--- src/rtl/pc_sequencer.sv ---
// pc_sequencer: 6502 fetch sequencer.
// It fetches the reset vector, then each opcode and its operand bytes.
// It steers the program counter through ps/pc_in, resolves JMP abs itself,
// and presents complete instructions to the execute stage.

package pc_sequencer_pkg;
  typedef logic [15:0] addr_t;
  typedef enum logic [1:0] {
    PS_HOLD = 2'd0,
    PS_INC  = 2'd1,
    PS_ABS  = 2'd2
  } ps_t;
endpackage

module pc_sequencer
  import pc_sequencer_pkg::*;
#(
  parameter addr_t      RESET_VEC  = 16'hFFFC,
  parameter logic [7:0] JMP_ABS_OP = 8'h4C
) (
  input  logic        clk,
  input  logic        rst,
  input  addr_t       pc,
  input  logic [7:0]  din,
  input  logic        mem_wait,
  input  logic [1:0]  op_len,
  input  logic        exec_done,
  input  logic        br_take,
  input  addr_t       br_target,
  output ps_t         ps,
  output addr_t       pc_in,
  output logic [15:0] addr,
  output logic [7:0]  opcode,
  output logic [15:0] operand,
  output logic        instr_valid
);

  typedef enum logic [2:0] {
    S_VEC_LO = 3'd0,
    S_VEC_HI = 3'd1,
    S_FETCH  = 3'd2,
    S_DECODE = 3'd3,
    S_OPER1  = 3'd4,
    S_OPER2  = 3'd5,
    S_EXEC   = 3'd6
  } state_t;

  state_t      r_state;
  state_t      w_state_nxt;
  logic [7:0]  r_opcode;
  logic [7:0]  w_opcode_nxt;
  logic [15:0] r_operand;
  logic [15:0] w_operand_nxt;
  logic [7:0]  r_vec_lo;
  logic [7:0]  w_vec_lo_nxt;
  logic [1:0]  w_len;
  ps_t         w_ps;
  addr_t       w_pc_in;
  logic [15:0] w_addr;
  logic        w_instr_valid;

  // An illegal operand count of 3 is treated as no operand bytes.
  assign w_len = (op_len == 2'd3) ? 2'd0 : op_len;

  // State, opcode/operand/vector registers; reset discards any partial fetch.
  always_ff @(posedge clk) begin
    if (rst) begin
      r_state   <= S_VEC_LO;
      r_opcode  <= 8'h00;
      r_operand <= 16'h0000;
      r_vec_lo  <= 8'h00;
    end else begin
      r_state   <= w_state_nxt;
      r_opcode  <= w_opcode_nxt;
      r_operand <= w_operand_nxt;
      r_vec_lo  <= w_vec_lo_nxt;
    end
  end

  // Next state, register loads and combinational PC/memory controls.
  always_comb begin
    w_state_nxt   = r_state;
    w_opcode_nxt  = r_opcode;
    w_operand_nxt = r_operand;
    w_vec_lo_nxt  = r_vec_lo;
    w_ps          = PS_HOLD;
    w_pc_in       = 16'h0000;
    w_addr        = pc;
    w_instr_valid = 1'b0;

    case (r_state)
      S_VEC_LO: begin
        w_addr = RESET_VEC;
        if (!mem_wait) begin
          w_vec_lo_nxt = din;
          w_state_nxt  = S_VEC_HI;
        end
      end
      S_VEC_HI: begin
        w_addr = RESET_VEC + 16'd1;
        if (!mem_wait) begin
          w_ps        = PS_ABS;
          w_pc_in     = {din, r_vec_lo};
          w_state_nxt = S_FETCH;
        end
      end
      S_FETCH: begin
        if (!mem_wait) begin
          w_ps          = PS_INC;
          w_opcode_nxt  = din;
          w_operand_nxt = 16'h0000;
          w_state_nxt   = S_DECODE;
        end
      end
      S_DECODE: begin
        w_state_nxt = (w_len == 2'd0) ? S_EXEC : S_OPER1;
      end
      S_OPER1: begin
        if (!mem_wait) begin
          w_ps               = PS_INC;
          w_operand_nxt[7:0] = din;
          w_state_nxt        = (w_len == 2'd2) ? S_OPER2 : S_EXEC;
        end
      end
      S_OPER2: begin
        if (!mem_wait) begin
          w_operand_nxt[15:8] = din;
          if (r_opcode == JMP_ABS_OP) begin
            w_ps        = PS_ABS;
            w_pc_in     = {din, r_operand[7:0]};
            w_state_nxt = S_FETCH;
          end else begin
            w_ps        = PS_INC;
            w_state_nxt = S_EXEC;
          end
        end
      end
      S_EXEC: begin
        w_instr_valid = 1'b1;
        if (exec_done) begin
          w_state_nxt = S_FETCH;
          if (br_take) begin
            w_ps    = PS_ABS;
            w_pc_in = br_target;
          end
        end
      end
      default: begin
        w_state_nxt = S_VEC_LO;
      end
    endcase

    // Reset wins: the PC must not step or load on the reset edge.
    if (rst) begin
      w_ps    = PS_HOLD;
      w_pc_in = 16'h0000;
    end
  end

  assign ps          = w_ps;
  assign pc_in       = w_pc_in;
  assign addr        = w_addr;
  assign instr_valid = w_instr_valid;
  assign opcode      = r_opcode;
  assign operand     = r_operand;

endmodule

--- config.mk ---
export PLATFORM = ihp-sg13g2
export DESIGN_NAME = pc_sequencer
export DESIGN_NICKNAME = d
export VERILOG_FILES = /design/src/rtl/pc_sequencer.sv
export SDC_FILE = /design/constraint.sdc
export NUM_CORES = 1
export LEC_CHECK = 0
export ABC_AREA = 1
export BUFFER_PORTS_ARGS = -buffer_cell sg13g2_buf_2
export CORE_MARGIN = 30
export CORE_UTILIZATION = 52
export DETAILED_ROUTE_END_ITERATION = 10
export PLACE_DENSITY = 0.94
export SLEW_MARGIN = 20
export SYNTH_ARGS = -nofsm -noshare
export SYNTH_HDL_FRONTEND = slang
export SYNTH_SLANG_ARGS = --single-unit
--- constraint.sdc ---
create_clock -name clk -period 3.18 [get_ports clk]
set_clock_uncertainty 0.05 [all_clocks]
set_input_delay 0.318 -clock clk [delete_from_list [all_inputs] [get_ports clk]]
set_output_delay 0.318 -clock clk [all_outputs]
set_load 0.005 [all_outputs]
--- ihp-sg13g2_excerpts/config.mk ---
# Some lines of ihp-sg13g2/config.mk
# The design's config.mk overrides what is set with ?=.
export DONT_USE_CELLS += \
sg13g2_lgcp_1 \
sg13g2_sighold \
sg13g2_slgcp_1 \
sg13g2_dfrbp_2
export CORE_MARGIN ?= 17.5
export PLACE_DENSITY ?= 0.65
export MIN_ROUTING_LAYER    ?= Metal2
export MAX_ROUTING_LAYER    ?= Metal5
--- ihp-sg13g2_excerpts/tech.lef ---
# Some lines of ihp-sg13g2/lef/sg13g2_tech.lef
LAYER Metal2
  TYPE ROUTING ;
  DIRECTION VERTICAL ;
  PITCH 0.48 ;
  WIDTH 0.20 ;
END Metal2
LAYER Metal3
  TYPE ROUTING ;
  DIRECTION HORIZONTAL ;
  PITCH 0.42 ;
  WIDTH 0.20 ;
END Metal3
LAYER Metal4
  TYPE ROUTING ;
  DIRECTION VERTICAL ;
  PITCH 0.48 ;
  WIDTH 0.20 ;
END Metal4
LAYER Metal5
  TYPE ROUTING ;
  DIRECTION HORIZONTAL ;
  PITCH 0.42 ;
  WIDTH 0.20 ;
END Metal5
# Some lines of ihp-sg13g2/lef/sg13g2_stdcell.lef
SITE CoreSite
  CLASS CORE ;
  SIZE 0.48 BY 3.78 ;
END CoreSite
--- ihp-sg13g2_excerpts/setRC.tcl ---
# Some lines of ihp-sg13g2/setRC.tcl
# kohm/um and pF/um, for estimates until the routed wires are extracted.
set_layer_rc -layer Metal2 -resistance 2.53519E-03 -capacitance 1.69121E-04
set_layer_rc -layer Metal3 -resistance 1.54329E-03 -capacitance 1.82832E-04
set_layer_rc -layer Metal4 -resistance 6.31424E-04 -capacitance 1.66454E-04
set_layer_rc -layer Metal5 -resistance 6.84051E-04 -capacitance 8.57431E-05
set_wire_rc -signal -resistance 2.07259E-03 -capacitance 1.73072E-04
set_wire_rc -clock -resistance 2.48603E-03 -capacitance 1.44812E-04
--- ihp-sg13g2_excerpts/cells.lib ---
/* Parts of the Liberty data used for synthesis and timing (excerpt, values as in the source). It
   holds, for a selection of cell families, the type with the most total area after synthesis (run
   1). Some cells of the worst setup path after layout (run 1) are included. Some of that path's
   arcs have their delay table, with only the index points near the path's slews and loads. The
   other tables are samples, cut to their first index points. Other cells, attributes and tables are
   omitted. */
/* ihp-sg13g2/lib/sg13g2_stdcell_typ_1p20V_25C.lib */
library (sg13g2_stdcell_typ_1p20V_25C) {
  delay_model : table_lookup;
  capacitive_load_unit (1,pf);
  leakage_power_unit : "1pW";
  time_unit : "1ns";
  voltage_unit : "1V";
  input_threshold_pct_fall : 50;
  input_threshold_pct_rise : 50;
  nom_temperature : 25;
  nom_voltage : 1.2;
  output_threshold_pct_fall : 50;
  output_threshold_pct_rise : 50;
  slew_lower_threshold_pct_fall : 20;
  slew_lower_threshold_pct_rise : 20;
  slew_upper_threshold_pct_fall : 80;
  slew_upper_threshold_pct_rise : 80;
  operating_conditions (sg13g2_stdcell_typ_1p20V_25C) {
    process : 1;
    temperature : 25;
    voltage : 1.2;
  }
  lu_table_template (TIMING_DELAY_7x7ds1) {
    variable_1 : input_net_transition;
    variable_2 : total_output_net_capacitance;
  }
  power_lut_template (passive_POWER_7x1ds1) {
    variable_1 : input_transition_time;
  }
  cell (sg13g2_a21oi_1) {
    area : 9.072;
    cell_leakage_power : 114.477;
    pin (Y) {
      direction : "output";
      function : "!((A1*A2)+B1)";
      timing () {
        related_pin : "A2";
        timing_sense : negative_unate;
        timing_type : combinational;
        cell_rise (TIMING_DELAY_7x7ds1) {
          index_1 ("0.0186, 0.0966, 0.174");
          index_2 ("0.001, 0.0234");
          values ( \
            "0.0549455, 0.186451", \
            "0.0831245, 0.219637", \
            "0.100136, 0.247476" \
          );
        }
      }
    }
    pin (A1) {
      direction : "input";
      capacitance : 0.00301392;
    }
    pin (A2) {
      direction : "input";
      capacitance : 0.00304949;
    }
    pin (B1) {
      direction : "input";
      capacitance : 0.00287829;
    }
  }
  cell (sg13g2_buf_1) {
    area : 7.2576;
    pin (X) {
      direction : "output";
      function : "A";
      timing () {
        related_pin : "A";
        timing_sense : positive_unate;
        timing_type : combinational;
        cell_rise (TIMING_DELAY_7x7ds1) {
          index_1 ("0.0186, 0.0966, 0.174");
          index_2 ("0.001, 0.0234, 0.039, 0.0648");
          values ( \
            "0.0497009, 0.115315, 0.158891, 0.230819", \
            "0.0829743, 0.149228, 0.192875, 0.26469", \
            "0.103788, 0.170779, 0.214343, 0.286279" \
          );
        }
      }
    }
    pin (A) {
      direction : "input";
      capacitance : 0.00226339;
    }
  }
  cell (sg13g2_dfrbpq_1) {
    area : 48.9888;
    cell_leakage_power : 510.516;
    pin (Q) {
      direction : "output";
      function : "IQ";
      timing () {
        related_pin : "CLK";
        timing_sense : non_unate;
        timing_type : rising_edge;
        cell_rise (TIMING_DELAY_7x7ds1) {
          index_1 ("0.0186, 0.0966");
          index_2 ("0.001, 0.0234");
          values ( \
            "0.156312, 0.221556", \
            "0.193883, 0.259702" \
          );
        }
      }
    }
    pin (CLK) {
      direction : "input";
      capacitance : 0.00276968;
      internal_power () {
        rise_power (passive_POWER_7x1ds1) {
          index_1 ("0.0186, 0.0966");
          values ( \
            "0.0110468, 0.0106605" \
          );
        }
      }
    }
    pin (D) {
      direction : "input";
      capacitance : 0.00141962;
    }
    pin (RESET_B) {
      direction : "input";
      capacitance : 0.00508666;
    }
    ff (IQ,IQN) {
      clear : "RESET_B'";
      clocked_on : "CLK";
      next_state : "D";
    }
  }
  cell (sg13g2_nand2_1) {
    area : 7.2576;
    cell_leakage_power : 81.2456;
    pin (Y) {
      direction : "output";
      function : "!(A*B)";
    }
    pin (A) {
      direction : "input";
      capacitance : 0.00288593;
    }
    pin (B) {
      direction : "input";
      capacitance : 0.00297812;
    }
  }
  cell (sg13g2_nand3_1) {
    area : 9.072;
    pin (Y) {
      direction : "output";
      function : "!(A*B*C)";
      timing () {
        related_pin : "B";
        timing_sense : negative_unate;
        timing_type : combinational;
        cell_fall (TIMING_DELAY_7x7ds1) {
          index_1 ("0.0186, 0.0966, 0.174, 0.3294");
          index_2 ("0.001, 0.0234");
          values ( \
            "0.0533148, 0.188643", \
            "0.0793009, 0.223065", \
            "0.0964369, 0.254611", \
            "0.119542, 0.308527" \
          );
        }
      }
    }
    pin (A) {
      direction : "input";
      capacitance : 0.00287977;
    }
    pin (B) {
      direction : "input";
      capacitance : 0.00300949;
    }
    pin (C) {
      direction : "input";
      capacitance : 0.00297917;
    }
  }
  cell (sg13g2_nor2_2) {
    area : 10.8864;
    pin (Y) {
      direction : "output";
      function : "!(A+B)";
      timing () {
        related_pin : "B";
        timing_sense : negative_unate;
        timing_type : combinational;
        cell_rise (TIMING_DELAY_7x7ds1) {
          index_1 ("0.0966, 0.174");
          index_2 ("0.0234, 0.039");
          values ( \
            "0.133242, 0.179925", \
            "0.161613, 0.212425" \
          );
        }
      }
    }
    pin (A) {
      direction : "input";
      capacitance : 0.00580332;
    }
    pin (B) {
      direction : "input";
      capacitance : 0.00560432;
    }
  }
}
# ---- Cells and area after synthesis (run 1), for the excerpt's cell types
# cell_type count area_um2
set synth_cell_usage {}
lappend synth_cell_usage {dfrbpq_1 35 1714.6}
lappend synth_cell_usage {a21oi_1 53 480.8}
lappend synth_cell_usage {nand2_1 58 420.9}
lappend synth_cell_usage {buf_1 6 43.5}
lappend synth_cell_usage {nor2_2 2 21.8}
lappend synth_cell_usage {nand3_1 2 18.1}
lappend synth_cell_usage {{types not in the excerpt (16)} 124 1059.3}
lappend synth_cell_usage {{all cells} 280 3759.1}

# ---- Slew, load and delay along the final worst setup path (run 1)
# Extracted parasitics: loads include the wires, and delays are computed at the effective capacitance, not at the whole load.
dict set report layout_path_start {
  path_kind {reg2out}
  launch_clk_at_ns 0.2174
}
# cell_type pins edges wire_delay_in_ns input_transition_ns load_cap_pF arc_delay_ns out_arrival_ns
set layout_path_arcs {}
lappend layout_path_arcs {dfrbpq_1 CLK->Q rise->rise 0.0000 0.0383 0.0120 0.1978 0.4151}
lappend layout_path_arcs {buf_1 A->X rise->rise 0.0001 0.0576 0.0396 0.1774 0.5927}
lappend layout_path_arcs {nand3_1 B->Y rise->fall 0.0001 0.1664 0.0094 0.1536 0.7463}
lappend layout_path_arcs {nor2_2 B->Y fall->rise 0.0001 0.1120 0.0334 0.1689 0.9153}
lappend layout_path_arcs {buf_1 A->X rise->rise 0.0005 0.1579 0.0285 0.1804 1.0962}
lappend layout_path_arcs {a22oi_1 B2->Y rise->fall 0.0001 0.1225 0.0076 0.0992 1.1954}
lappend layout_path_arcs {a21oi_1 A2->Y fall->rise 0.0001 0.0882 0.0083 0.1245 1.3200}
lappend layout_path_arcs {buf_2 A->X rise->rise 0.0001 0.1078 0.0098 0.1107 1.4308}
dict set report layout_capture {
  arrival_time_ns 1.4309
  required_ns 2.8120
  slack_ns 1.3811
}

==> results of run 1 <==
-- per-stage QoR --
step / setup WS [ns] / cell area (sq um)
after floorplan: 2.01 / 4010
after global placement: 1.71 / 4950
after detailed placement: 1.65 / 4950
after CTS: 1.41 / 5110
after global routing: 1.30 / 5110
final: 1.38 / 5110
-- state kept, by name, summed over array words and instances, names as in the netlist --
| signal | flops |
|---|---|
| operand | 16 |
| opcode | 8 |
| r_vec_lo | 8 |
| r_state | 3 |
-- worst register-to-register path, stage delays in order (launching register included) --
cell and delay, ns:
dfrbpq_1 0.20, buf_1 0.18, nand3_1 0.30, nand2_2 0.15, buf_1 0.18, inv_2 0.09
a21oi_1 0.08, nor2_1 0.05
-- power groups by stage --
| stage | combinational, W | sequential, W | clock (W) |
|---|---|---|---|
| final | 0.000187 | 0.000661 | 0.000212 |
| after global routing | 0.000209 | 0.000663 | 0.000231 |
| after CTS | 0.000188 | 0.000661 | 0.000215 |
| after detailed placement | 0.000187 | 0.000668 | 0 |
| after global placement | 0.000180 | 0.000667 | 0 |
| after floorplan | 0.000101 | 0.000664 | 0 |
-- cells by family after synthesis --
group	count (synthesis)
xor gates and xnor gates	1
AOI/OAI and AO/OA	87
other	1
buffers and inverters	43
DFF	35
and+or+nand+nor	113
-- final timing paths --
check,to,cells past startpoint,from,slack [ns]
max reg2reg,operand[14],7,r_state[1],1.79
min,r_vec_lo[7],2,r_vec_lo[7],0.24
min reg2reg,r_vec_lo[7],2,r_vec_lo[7],0.24
max,pc_in[6],7,r_state[1],1.38
-- cells in the mapped netlist, drive strengths merged, types with 5 or more instances --
| cell type | count |
|---|---|
| a21oi | 53 |
| a22oi | 9 |
| buf | 13 |
| dfrbpq | 35 |
| inv | 30 |
| nand2 | 60 |
| nand2b | 15 |
| nor2 | 23 |
| nor2b | 5 |
| nor3 | 6 |
| o21ai | 25 |
-- layout by cell type, fill, tap and decap left out --
cell type / instances
and2_1: 2
buf_2: 105
nor2b_2: 1
nand3_1: 2
dfrbpq_1: 35
nor3_2: 1
nor2b_1: 4
buf_1: 20
nand2_1: 58
buf_4: 9
nand2_2: 2
tiehi: 35
inv_2: 2
inv_1: 33
nand2b_1: 15
nor3_1: 5
xnor2_1: 1
nor2_1: 21
o21ai_1: 25
a21oi_1: 53
a22oi_1: 9
nor2_2: 2
-- layer usage --
layer   GRT usage [%]  up-vias
Metal1              -     1224
Metal2           17.2     1051
Metal3           11.4       75
Metal4              0        0
Metal5              0        -
-- cell type report --
class	instances	area, sq um
tie	35	254
inverter	30	167
timing repair buffer	125	1100
sequential	35	1710
clock buffer	9	131
fill	359	1910
multi-input combinational	201	1720
clock inverter	5	27.2
==> results.sh, run 1 <==
export IMPL_yosysWarnings=1
export IMPL_clock_latency_ns=0.22
export IMPL_cts_buffer_depth=2
export IMPL_grt_max_degree=9
export IMPL_pwr_share_seq_pct=62.4
export IMPL_netlist_instances=280
export IMPL_die_width_microns=145
export IMPL_viasPerCell=5.34
export IMPL_p_leak_nw=145
export IMPL_min_period_ns=1.80
export IMPL_final_setup_viol_count=0
export IMPL_holdBufCountCts=0
export IMPL_finalHoldViolations=0
export IMPL_start_util_pct=53.5
export IMPL_powerDensity_nw_per_um2=207
export IMPL_crit_chain="buf_1, nand3_1, nor2_2, buf_1, a22oi_1, a21oi_1, buf_2"
export IMPL_synth_top_area_share_pct=45.6
export IMPL_vdd_drop_max_uv=2510
export IMPL_max_slew_margin_pct=89.0
export IMPL_top_layer="Metal4"
export IMPL_final_core_util_pct=72.8
export IMPL_grt_pass1_wl_mm=16.2
export IMPL_wl_metal2_mm=5.59
export IMPL_comb_power_share_pct=17.7
export IMPL_antenna_found_initial=0
export IMPL_power_switching_w=0.000228
export IMPL_ys_seq_elements=35
export IMPL_synth_cell_type_count=22
export IMPL_cp_start_kind="register"
export IMPL_grt_pass1_vias=2273
export IMPL_cts_setup_buffers=0
export IMPL_postRouteWirelength_mm=11.1
export IMPL_cts_made_buffers=9
export IMPL_syn_avg_cell_area_sq_um=13.4
export IMPL_fin_nets=484
export IMPL_nWellTaps=0
export IMPL_cpMaxStageDelayCell="dfrbpq_1"
export IMPL_power_w=0.00106
export IMPL_die_h_microns=145
export IMPL_criticalPathCategory="register to output port"
export IMPL_synth_xor_area_share_pct=0.386
export IMPL_synth_top_area_cell="dfrbpq_1"
export IMPL_report_final_slew_viol_count=0
export IMPL_dp_hpwl_mm=9.58
export IMPL_synth_ff_type="dfrbpq_1"
export IMPL_path_buf_inv=3
export IMPL_drc=0
export IMPL_drive_gt1_share_pct=27.7
export IMPL_ys_seq_area_share_pct=45.6
export IMPL_wl_per_cell_microns=25.3
export IMPL_synthTopCellsByArea="dfrbpq_1 (46%), a21oi_1 (13%), nand2_1 (11%)"
export IMPL_rsz0062_at_grt="false"
export IMPL_cts_resized=0
export IMPL_yosys_area_share_simple_pct=23.9
export IMPL_power_switching_share_pct=21.5
export IMPL_antenna_cells=0
export IMPL_drv_fanout=0
export IMPL_ios=106
export IMPL_route_metal4_wl_microns=372
export IMPL_path_clk_slew_ns=0.04
export IMPL_gp_congestion=0.618
export IMPL_core_region_area_sq_um=7030
export IMPL_synth_comb_area_leader="simple AND/OR/NAND/NOR gates"
export IMPL_max_freq_mhz=556
export IMPL_hold_path_class="register to register"
export IMPL_fin_crit_sh_pct=56.6
export IMPL_power_internal_w=0.000832
export IMPL_synth_compound_area_share_pct=21.4
export IMPL_status="complete, no violations"
export IMPL_overflow=0
export IMPL_end_kind="output port"
export IMPL_dieArea_sq_um=21000
export IMPL_wl_metal3_mm=5.18
export IMPL_synthMuxAreaShare_pct=0
export IMPL_first_pass_iters=4
export IMPL_final_cells=440
export IMPL_dr_first_iter_drc_count=196
export IMPL_place_inst=426
export IMPL_crit_arrival_ns=1.43
export IMPL_drtAntennaViolNets=0
export IMPL_clock_root_buffer="buf_4"
export IMPL_num_vias=2350
export IMPL_area_delta_synth_final_pct=36.0
export IMPL_rows=22
export IMPL_required_ns=2.81
export IMPL_clkPwrFrac_pct=20.0
export IMPL_cts_tree="built"
export IMPL_clock_sinks=35
export IMPL_path_common_cell="buf_1"
export IMPL_tightest_slew_ns=0.277
export IMPL_io_buffers=105
export IMPL_slowest_delay_ns=0.20
export IMPL_critPathTopFamily="buffers and inverters"
export IMPL_h_tree_depth=3
export IMPL_track_usage_pct=6.99
export IMPL_synth_area_sq_um=3760
export IMPL_cap_violations=0
export IMPL_cp_max_fo=8
export IMPL_whs_ns=0.244
export IMPL_final_setup_tns_ns=0
(Power assumes the default switching activity.)
==> run 2: changes to the inputs <==
- CORE_UTILIZATION: 52 -> 44
- PLACE_DENSITY: 0.94 -> 0.85
- clock period: 3.18 -> 1.5 ns (I/O delays scaled with it)
==> run 2 against run 1 <==
  * Design area is 2.1% higher
  * Clock-buffer cell count unchanged
  * Setup slack got worse by 1.3 ns
  * Combinational power up 120%
  * Clock power is 120% higher
  * Via count is 0.64% higher
  * Critical path type unchanged
==> results.sh, run 2 (synthesis gave the netlist of run 1 again) <==
export IMPL_cts_made_buffers=9
export IMPL_dp_hpwl_mm=9.75
export IMPL_overflow=0
export IMPL_drv_fanout=0
export IMPL_pre_cts_slack_ns=0.226
export IMPL_die_width_microns=152
export IMPL_dieArea_sq_um=23200
export IMPL_power_internal_w=0.00177
export IMPL_drtAntennaViolNets=0
export IMPL_drive_gt1_share_pct=29.8
export IMPL_place_area_sq_um=4970
export IMPL_io_buffers=105
export IMPL_max_freq_mhz=727
export IMPL_gp_congestion=0.609
export IMPL_core_region_area_sq_um=8360
export IMPL_mostFrequentLayoutCell="buf_2"
export IMPL_comb_power_share_pct=18.0
export IMPL_pwr_share_seq_pct=61.8
export IMPL_report_final_slew_viol_count=0
export IMPL_cp_max_fo=8
export IMPL_area_delta_synth_final_pct=38.8
export IMPL_antenna_cells=0
export IMPL_first_pass_iters=4
export IMPL_dr_first_iter_drc_count=87
export IMPL_powerDensity_nw_per_um2=436
export IMPL_crit_arrival_ns=1.18
export IMPL_clock_latency_ns=0.23
export IMPL_r2r_cells=6
export IMPL_clkPwrFrac_pct=20.1
export IMPL_hold_path_startpoint="rst"
export IMPL_final_setup_viol_count=0
export IMPL_power_switching_share_pct=22.0
export IMPL_criticalPathCategory="register to output port"
export IMPL_ios=106
export IMPL_largest_reg_flops=16
export IMPL_path_clk_slew_ns=0.04
export IMPL_cp_start_kind="register"
export IMPL_finalHoldViolations=0
export IMPL_wl_per_cell_microns=26.1
export IMPL_viasPerCell=5.30
export IMPL_grt_pass1_vias=2251
export IMPL_hold_path_class="input port to register"
export IMPL_max_slew_margin_pct=87.6
export IMPL_end_kind="output port"
export IMPL_cts_tree="built"
export IMPL_drc=0
export IMPL_design_area_sq_um=5220
export IMPL_fin_crit_sh_pct=91.7
export IMPL_status="complete, no violations"
export IMPL_layout_common_cells="buf_2 (106), nand2_1 (56), a21oi_1 (53)"
export IMPL_regToRegSetupSlack_ns=0.17
export IMPL_num_vias=2365
export IMPL_fin_nets=490
export IMPL_timing_rr_end="operand[4]"
export IMPL_h_tree_depth=3
export IMPL_cap_violations=0
export IMPL_min_to="r_state[0]"
export IMPL_r2r_start="r_state[2]"
export IMPL_grt_max_degree=9
export IMPL_required_ns=1.30
export IMPL_grt_pass1_wl_mm=16.4
export IMPL_postRouteWirelength_mm=11.7
export IMPL_antenna_found_initial=0
export IMPL_p_leak_nw=221
export IMPL_start_util_pct=45.0
export IMPL_power_switching_w=0.000499
export IMPL_track_usage_pct=6.53
export IMPL_clock_root_buffer="buf_4"
export IMPL_nWellTaps=0
export IMPL_clock_sinks=35
export IMPL_vdd_drop_max_uv=3870
export IMPL_die_h_microns=152
export IMPL_min_period_ns=1.38
export IMPL_tightest_slew_ns=0.311
export IMPL_rows=24
export IMPL_holdPathStages=2
export IMPL_timing_final_ws_setup_ns=0.125
export IMPL_cts_buffer_depth=2
run 2: changes by cell type in the layout (fill, tap and decap cells not counted), sizes merged:
cell / change
buf: +6
run 2: worst max-delay path by stage:
stage	startpoint	endpoint	cells after the start
2_1_floorplan	r_state[0]	operand[13]	7
3_3_place_gp	r_state[0]	pc_in[15]	10
4_1_cts	r_state[0]	pc_in[14]	8
3_5_place_dp	r_state[2]	operand[5]	6
5_1_grt	r_state[0]	pc_in[8]	10
6_report	r_state[0]	pc_in[7]	8
run 2: layer usage:
| metal | vias up | wire, microns | global-route usage, % |
|---|---|---|---|
| Metal5 | - | 0 | 0 |
| Metal4 | 2 | 378 | 0 |
| Metal1 | 1231 | - | - |
| Metal2 | 1060 | 5930 | 16.3 |
| Metal3 | 72 | 5340 | 10.4 |
run 2: worst max-delay path, cell delays in order (launching register included):
cell,delay [ns]
dfrbpq_2,0.21
inv_2,0.06
nand3_1,0.13
nor2_2,0.10
buf_8,0.10
buf_8,0.08
a22oi_1,0.07
a21oi_1,0.11
buf_2,0.10
run 2: area by class of cell:
type	count	area [sq um]
clock buffers	9	131
fillers	469	3140
clock inverters	5	27.2
inverters	30	169
multi-input cells	201	1730
repair buffers	131	1180
tie cells	35	254
flip-flops and latches	35	1720
run 2: what timing repair did:
| item | 4_1_cts | 5_1_grt |
|---|---|---|
| endpoints found under the setup margin | 8 | 22 |
| hold buffers | 0 | 0 |
| setup buffers | 1 | 3 |
| gates resized for setup | 3 | 9 |
| pin swaps | 2 | 1 |
run 2: power by group through the flow:
| stage | clock [W] | sequential [W] | combinational [W] |
|---|---|---|---|
| 2_1_floorplan | 0 | 0.00141 | 0.000215 |
| 3_3_place_gp | 0 | 0.00142 | 0.000385 |
| 3_5_place_dp | 0 | 0.00142 | 0.000396 |
| 4_1_cts | 0.000465 | 0.00140 | 0.000400 |
| 5_1_grt | 0.000507 | 0.00141 | 0.000452 |
| 6_report | 0.000457 | 0.00141 | 0.000410 |
run 2: stage by stage:
stage | setup TNS, ns | util [%] | total power (W) | hold WS [ns] | cells
floorplan | 0 | - | 0.00162 | 0.210 | 314
global placement | 0 | 59.4 | 0.00180 | 0.228 | 428
detailed placement | 0 | 59.4 | 0.00182 | 0.238 | 428
CTS | 0 | 61.8 | 0.00227 | 0.0129 | 443
global route | -0.00397 | 62.4 | 0.00237 | 0.00661 | 446
finish | 0 | 62.4 | 0.00227 | 0.0183 | 446
